File: config.mk
export PLATFORM = ihp-sg13g2
export DESIGN_NAME = mem_arbiter
export DESIGN_NICKNAME = d
export VERILOG_FILES = /design/src/rtl/cpu_types_pkg.sv /design/src/rtl/mem_arbiter_rr_picker.sv /design/src/rtl/mem_arbiter.sv
export SDC_FILE = /design/constraint.sdc
export NUM_CORES = 1
export LEC_CHECK = 0
export BUFFER_PORTS_ARGS = -buffer_cell sg13g2_buf_4
export CORE_AREA = 20 20 151 154
export DETAILED_ROUTE_END_ITERATION = 6
export DIE_AREA = 0 0 171 174
export PLACE_DENSITY = 0.75
export SLEW_MARGIN = 40
export SYNTH_ARGS = -nofsm -noshare
export SYNTH_HDL_FRONTEND = slang
export SYNTH_SLANG_ARGS = --single-unit
File: constraint.sdc
create_clock -name CLK -period 2.8 [get_ports CLK]
set_input_delay 0.14 -clock CLK [delete_from_list [all_inputs] [get_ports CLK]]
set_output_delay 0.14 -clock CLK [all_outputs]
set_load 0.1 [all_outputs]
File: src/rtl/cpu_types_pkg.sv
// cpu_types_pkg: types shared by the multicore memory system.
//   ramstate_t  : RAM handshake state (FREE, BUSY, ACCESS, ERROR)
//   word_t      : 32-bit memory word
//   arb_state_t : mem_arbiter FSM state (IDLE, GRANT)
//   req_id_w()  : requester ID width for a given core count
//                 (2*CPUS requesters: dcaches 0..CPUS-1, icaches CPUS..2*CPUS-1)
package cpu_types_pkg;

  typedef enum logic [1:0] {
    FREE   = 2'd0,
    BUSY   = 2'd1,
    ACCESS = 2'd2,
    ERROR  = 2'd3
  } ramstate_t;

  typedef logic [31:0] word_t;

  typedef enum logic {
    IDLE  = 1'b0,
    GRANT = 1'b1
  } arb_state_t;

  // Width needed to hold any requester ID (dcache and icache of every CPU).
  function automatic int req_id_w(input int cpus);
    return (2 * cpus > 2) ? $clog2(2 * cpus) : 1;
  endfunction

endpackage

File: src/rtl/mem_arbiter_rr_picker.sv
// rr_picker: combinational round-robin selection.
//   req   in  N      request vector
//   ptr   in  PTR_W  index with highest priority this round
//   gnt   out N      one-hot grant (lowest requesting index at or after ptr, wrapping)
//   valid out 1      at least one request present
module rr_picker #(
  parameter int N     = 2,
  parameter int PTR_W = 1
) (
  input  logic [N-1:0]     req,
  input  logic [PTR_W-1:0] ptr,
  output logic [N-1:0]     gnt,
  output logic             valid
);

  logic hit_s;

  // Two passes: indices at/after ptr first, then the wrapped-around ones.
  always_comb begin
    gnt   = '0;
    valid = 1'b0;
    hit_s = 1'b0;
    for (int j = 0; j < N; j++) begin
      hit_s  = req[j] && !valid && (j >= int'(ptr));
      gnt[j] = hit_s;
      valid  = valid | hit_s;
    end
    for (int j = 0; j < N; j++) begin
      hit_s  = req[j] && !valid && (j < int'(ptr));
      gnt[j] = gnt[j] | hit_s;
      valid  = valid | hit_s;
    end
  end

endmodule

File: src/rtl/mem_arbiter.sv
// mem_arbiter: shares one RAM port between the icache and dcache of every CPU.
// dcache requests beat icache requests; within a class, round-robin from rr_q.
// An owner keeps the port for up to BURST_MAX completed words.
// Ports:
//   CLK, nRST                      clock, async active-low reset
//   iREN/iaddr -> iwait/iload      icache requesters (per CPU)
//   dREN/dWEN/daddr/dstore ->
//     dwait/dload                  dcache requesters (per CPU)
//   ramREN/ramWEN/ramaddr/ramstore RAM command, ramload/ramstate RAM response
//   ccinv/ccaddr                   snoop invalidate (only with SNOOP_INV_EN)
// Optional feature macro: SNOOP_INV_EN.
module mem_arbiter #(
  parameter int CPUS      = 2,
  parameter int BURST_MAX = 2
) (
  input  logic               CLK,
  input  logic               nRST,
  input  logic [CPUS-1:0]    iREN,
  input  logic [CPUS*32-1:0] iaddr,
  output logic [CPUS-1:0]    iwait,
  output logic [CPUS*32-1:0] iload,
  input  logic [CPUS-1:0]    dREN,
  input  logic [CPUS-1:0]    dWEN,
  input  logic [CPUS*32-1:0] daddr,
  input  logic [CPUS*32-1:0] dstore,
  output logic [CPUS-1:0]    dwait,
  output logic [CPUS*32-1:0] dload,
  output logic               ramREN,
  output logic               ramWEN,
  output logic [31:0]        ramaddr,
  output logic [31:0]        ramstore,
  input  logic [31:0]        ramload,
  input  logic [1:0]         ramstate,
  output logic [CPUS-1:0]    ccinv,
  output logic [CPUS*32-1:0] ccaddr
);
  import cpu_types_pkg::*;

  localparam int ID_W  = req_id_w(CPUS);
  localparam int CPU_W = (CPUS > 1) ? $clog2(CPUS) : 1;
  localparam int CNT_W = $clog2(BURST_MAX + 1);

  arb_state_t       state_q, state_d;
  logic [ID_W-1:0]  owner_q, owner_d;
  logic [CPU_W-1:0] rr_q, rr_d;
  logic [CNT_W-1:0] cnt_q, cnt_d;

  word_t iaddr_a [CPUS];
  word_t daddr_a [CPUS];
  word_t dstore_a[CPUS];

  logic [CPUS-1:0]  dreq_s, dgnt_s, igrant_s;
  logic             dvalid_s, ivalid_s;
  logic [CPU_W-1:0] d_idx_s, i_idx_s, owner_cpu_s, rr_next_s;
  logic             owner_is_d_s;
  logic             own_req_s, own_ren_s, own_wen_s;
  word_t            own_addr_s, own_store_s;
  logic             active_s, word_done_s, last_word_s;

  for (genvar g = 0; g < CPUS; g++) begin : g_unpack
    assign iaddr_a[g]  = iaddr[g*32 +: 32];
    assign daddr_a[g]  = daddr[g*32 +: 32];
    assign dstore_a[g] = dstore[g*32 +: 32];
  end

  assign dreq_s = dREN | dWEN;
  assign iload  = {CPUS{ramload}};
  assign dload  = {CPUS{ramload}};

  rr_picker #(.N(CPUS), .PTR_W(CPU_W)) u_dpick (
    .req(dreq_s), .ptr(rr_q), .gnt(dgnt_s), .valid(dvalid_s)
  );

  rr_picker #(.N(CPUS), .PTR_W(CPU_W)) u_ipick (
    .req(iREN), .ptr(rr_q), .gnt(igrant_s), .valid(ivalid_s)
  );

  // One-hot grants to CPU indices.
  always_comb begin
    d_idx_s = CPU_W'(0);
    i_idx_s = CPU_W'(0);
    for (int c = 0; c < CPUS; c++) begin
      d_idx_s = dgnt_s[c]   ? CPU_W'(c) : d_idx_s;
      i_idx_s = igrant_s[c] ? CPU_W'(c) : i_idx_s;
    end
  end

  // Decode the owner ID and select its request signals.
  always_comb begin
    owner_is_d_s = (owner_q < ID_W'(CPUS));
    owner_cpu_s  = owner_is_d_s ? CPU_W'(owner_q) : CPU_W'(owner_q - ID_W'(CPUS));
    if (owner_is_d_s) begin
      own_req_s   = dREN[owner_cpu_s] | dWEN[owner_cpu_s];
      own_wen_s   = dWEN[owner_cpu_s];
      own_ren_s   = dREN[owner_cpu_s] & ~dWEN[owner_cpu_s];
      own_addr_s  = daddr_a[owner_cpu_s];
      own_store_s = dstore_a[owner_cpu_s];
    end else begin
      own_req_s   = iREN[owner_cpu_s];
      own_wen_s   = 1'b0;
      own_ren_s   = iREN[owner_cpu_s];
      own_addr_s  = iaddr_a[owner_cpu_s];
      own_store_s = 32'h0000_0000;
    end
    // A dropped request abandons the access, so nothing is driven or completed.
    active_s    = (state_q == GRANT) && own_req_s;
    // ERROR is not ACCESS, so it simply stalls and the access is retried.
    word_done_s = active_s && (ramstate_t'(ramstate) == ACCESS);
    last_word_s = (cnt_q == CNT_W'(BURST_MAX - 1));
    rr_next_s   = (owner_cpu_s == CPU_W'(CPUS - 1)) ? CPU_W'(0) : owner_cpu_s + CPU_W'(1);
  end

  // Next-state logic: arbitration in IDLE, burst tracking in GRANT.
  always_comb begin
    state_d = state_q;
    owner_d = owner_q;
    rr_d    = rr_q;
    cnt_d   = cnt_q;
    case (state_q)
      IDLE: begin
        if (dvalid_s) begin
          owner_d = ID_W'(d_idx_s);
          cnt_d   = CNT_W'(0);
          state_d = GRANT;
        end else if (ivalid_s) begin
          owner_d = ID_W'(CPUS) + ID_W'(i_idx_s);
          cnt_d   = CNT_W'(0);
          state_d = GRANT;
        end else begin
          state_d = IDLE;
        end
      end
      GRANT: begin
        if (!own_req_s) begin
          state_d = IDLE;
          rr_d    = rr_next_s;
        end else if (word_done_s && last_word_s) begin
          state_d = IDLE;
          rr_d    = rr_next_s;
          cnt_d   = CNT_W'(0);
        end else if (word_done_s) begin
          cnt_d   = cnt_q + CNT_W'(1);
        end else begin
          state_d = GRANT;
        end
      end
      default: state_d = IDLE;
    endcase
  end

  // Arbiter state registers.
  always_ff @(posedge CLK or negedge nRST) begin
    if (!nRST) begin
      state_q <= IDLE;
      owner_q <= ID_W'(0);
      rr_q    <= CPU_W'(0);
      cnt_q   <= CNT_W'(0);
    end else begin
      state_q <= state_d;
      owner_q <= owner_d;
      rr_q    <= rr_d;
      cnt_q   <= cnt_d;
    end
  end

  // RAM command and per-requester wait from the current owner.
  always_comb begin
    ramREN   = active_s & own_ren_s;
    ramWEN   = active_s & own_wen_s;
    ramaddr  = active_s ? own_addr_s : 32'h0000_0000;
    ramstore = (active_s && own_wen_s) ? own_store_s : 32'h0000_0000;
    for (int c = 0; c < CPUS; c++) begin
      dwait[c] = ~(word_done_s &  owner_is_d_s & (owner_cpu_s == CPU_W'(c)));
      iwait[c] = ~(word_done_s & ~owner_is_d_s & (owner_cpu_s == CPU_W'(c)));
    end
  end

`ifdef SNOOP_INV_EN
  logic             snoop_vld_q, snoop_vld_d;
  logic [CPU_W-1:0] snoop_cpu_q, snoop_cpu_d;
  word_t            snoop_addr_q, snoop_addr_d;

  // Capture each completed dcache write for a one-cycle invalidate broadcast.
  always_comb begin
    snoop_vld_d  = word_done_s & owner_is_d_s & own_wen_s;
    snoop_cpu_d  = owner_cpu_s;
    snoop_addr_d = own_addr_s;
  end

  // Snoop registers.
  always_ff @(posedge CLK or negedge nRST) begin
    if (!nRST) begin
      snoop_vld_q  <= 1'b0;
      snoop_cpu_q  <= CPU_W'(0);
      snoop_addr_q <= 32'h0000_0000;
    end else begin
      snoop_vld_q  <= snoop_vld_d;
      snoop_cpu_q  <= snoop_cpu_d;
      snoop_addr_q <= snoop_addr_d;
    end
  end

  // Invalidate every CPU except the writer.
  always_comb begin
    for (int c = 0; c < CPUS; c++) begin
      ccinv[c]          = snoop_vld_q && (snoop_cpu_q != CPU_W'(c));
      ccaddr[c*32 +: 32] = ccinv[c] ? snoop_addr_q : 32'h0000_0000;
    end
  end
`else
  assign ccinv  = '0;
  assign ccaddr = '0;
`endif

endmodule

==> summary.txt <==
Logic synthesis
  – Synth warn: 1
  – Mapped Cells: approximately 440
  – Synth Register Bits: 6
  – Post-synth cell types: 24
  – Yosys top cell by area: buf_1
  – Area fraction of the dominant cell type after synthesis: 31.79%
  – Top post-synthesis cells by area: buf_1 32%, mux4_1 26%, and2_1 13%, a21oi_1 7.1%, dfrbpq_1 6.2%
  – Syn Area/Cell: ~11 µm²
  – Synthesized area: roughly 0.0047 mm²
  – Sequential area share after synthesis: approximately 6.2%

CTS
  – Num Clock Sinks: 6
  – CTS resizes: 0
  – CTS Buffer Depth: 2
  – Clock-pin slew on the worst setup and hold paths: ~0.030 ns
  – Num CTS Buffers: 3
  – Worst-skew pair later-pin latency: between 0.15 and 0.2 ns
  – Root Buffer: buf_4
  – Setup Buffers After CTS: 0
  – Hold_buf cts: 0
  – CTS tree: done
  – H-tree levels: 1

Global routing
  – Grt ovf: 0
  – Pin count of the biggest net entering global routing: 9
  – Vias in the first global route: about 3.5k
  – Total track usage: under 10%
  – Antenna violations before repair: 0
  – First-pass GRT wire length: between 30 and 40 mm

Finish
  – Non-Filler Instances: 592
  – Filler cells: around 1k
  – Commonest non-fill, non-tap cell in the layout: buf_4
  – Nets@finish: about 830
  – Diodes inserted: 0
  – Share of cells above drive strength 1: between 40% and 50%
  – Most frequent cells in the layout: 274 x buf_4, 68 x and2_1, 66 x tielo
  – Area grow syn2layout: 64.85%

STA
  – Max Clock Freq: between 0.4 and 0.5 GHz
  – Tmin final: ~2.1 ns
  – Final hold vios: 0
  – Clk_skew: ~0.0034 ns
  – Max-fanout violation count: 0
  – Final number of setup-violating endpoints: 0
  – Worst-Margin Slew: approximately 0.36 ns
  – Final setup TNS: 0 ns
  – RSZ-0062 raised after global routing: false
  – Final-report max-slew violation count: 0
  – Crit share post-route: 73.86%
  – Rel. slew slack: 85.75%

Floorplanning
  – Die X: around 170 µm
  – Die area: around 0.030 mm²
  – I/O Pins: between 400 and 500
  – Starting density of the core: between 20 and 30%
  – Core ar.: between 0.015 and 0.02 mm²
  – Num rows: 34
  – Well Taps: 0
  – DIE HEIGHT: 174 µm

Drt
  – Routed Antenna Nets: 0
  – Mean number of vias per cell: 5.280
  – DRC: 0
  – Routed wire per std cell: approximately 37 µm
  – Starting DRT DRC Count: around 150
  – Drt total wl: between 20 and 25 mm
  – Drt first pass iters: 4
  – Routed vias: approximately 3.1k

Power
  – Max IR drop VDD: between 20 and 25 mV
  – Pwr dens: about 500 mW/mm²
  – Lkg Pwr: 637.3 nW

Setup path
  – Startpoint types: flip-flop
  – FF-to-FF Start: owner_q[0]
  – Worst R2R End: cnt_q[0]
  – Worst Path Max Fanout: 8
  – WP data required: 2.66 ns
  – R2R Setup Slk: 1.44 ns
  – Worst Path Arrival: a little under 2 ns
  – R2R depth: 5
  – Critical Path End Type: primary output
  – Critical path class: reg -> out

Placed design
  – Gpl congestion: 0.5970
  – IO buf count: 271
  – Detail Placement HPWL: between 20 and 25 mm
  – Post-Place Cells: around 600

Flow run
  – Max-cap violations: 0

Status
  – Outcome: finished, final reports clean

Worst hold path
  – Hold/Removal Path Class: in -> async
-- worst max-delay path by stage --
stage / from / to / slack, ns / cells past startpoint
global placement: owner_q[0] / ramaddr[11] / 1.0 / 9
global route: owner_q[0] / ramaddr[16] / 0.58 / 9
floorplan: owner_q[1] / ramREN / 1.09 / 4
finish: owner_q[0] / ramaddr[24] / 0.73 / 9
CTS: owner_q[0] / ramaddr[16] / 0.72 / 9
detailed placement: owner_q[0] / ramaddr[16] / 0.90 / 9
-- routing by layer --
layer,up-vias,wire length (µm),global-route usage [%]
Metal5,-,41,0.07202
Metal4,2,495,0.3897
Metal3,89,9254,14.85
Metal2,1490,12390,24.43
Metal1,1545,-,-
-- critical path, cell delays in order (launching register included) --
cell,delay (ns)
dfrbpq_1,0.21
buf_1,0.24
mux2_1,0.23
a22oi_1,0.21
nand2_2,0.18
buf_1,0.16
buf_1,0.18
buf_1,0.13
and2_1,0.09
buf_4,0.14
-- synth_stat cells --
master,count
nor4_1,1
inv_1,6
a21oi_2,1
a221oi_1,3
nand2_2,1
tielo,1
a21o_1,1
nand2b_1,2
buf_4,1
or2_1,1
nand2_1,4
a22oi_1,1
nor2b_1,2
dfrbpq_1,6
and2_1,68
buf_2,8
a21oi_1,37
buf_1,208
nand3_1,6
o21ai_1,7
nor2_1,37
nor3_1,1
mux4_1,32
mux2_1,4
-- sequential cells by signal (all words and copies together) (netlist names) --
register / cells
cnt_q: 2
rr_q: 1
state_q: 1
owner_q: 2
-- cell type report --
| class | instances | area [µm²] | area share (%) |
|---|---|---|---|
| Inverter | 6 | 32.66 | 0.4172 |
| Clock buffer | 3 | 43.55 | 0.5563 |
| Timing Repair Buffer | 302 | 4160 | 53.15 |
| Multi-Input combinational cell | 209 | 2818 | 36.00 |
| Sequential cell | 6 | 293.9 | 3.755 |
| Tie cell | 66 | 479.0 | 6.120 |
-- power by group --
part           internal, mW  switching, mW
Clock                0.0390         0.0220
Sequential            0.174         0.0260
Combinational          1.22           2.39
-- metrics by stage --
step           cell area, µm²  total power, mW  utilization [%]  worst slack (ns)  hold WS (ns)
4_1_cts                  7827            3.892            46.65            0.7234        0.1864
3_3_place_gp             7784            3.787            46.39            0.9953        0.2808
2_1_floorplan            5220            3.253                -             1.094        0.2370
3_5_place_dp             7784            3.818            46.39            0.9035        0.2808
5_1_grt                  7827            4.033            46.65            0.5807        0.1898
6_report                 7827            3.876            46.65            0.7320        0.1886
-- kinds of logic (layout without fill, tap and decap cells) --
kind of cell	Yosys count	after routing	synth area share, %
muxes	36	36	27.21
DFF	6	6	6.190
buffers and inverters	223	311	34.31
AOI/OAI and AO/OA	50	50	10.13
and+or+nand+nor	123	123	22.01
other	1	66	0.1528
Note: power is estimated with default switching activity, not from simulation.
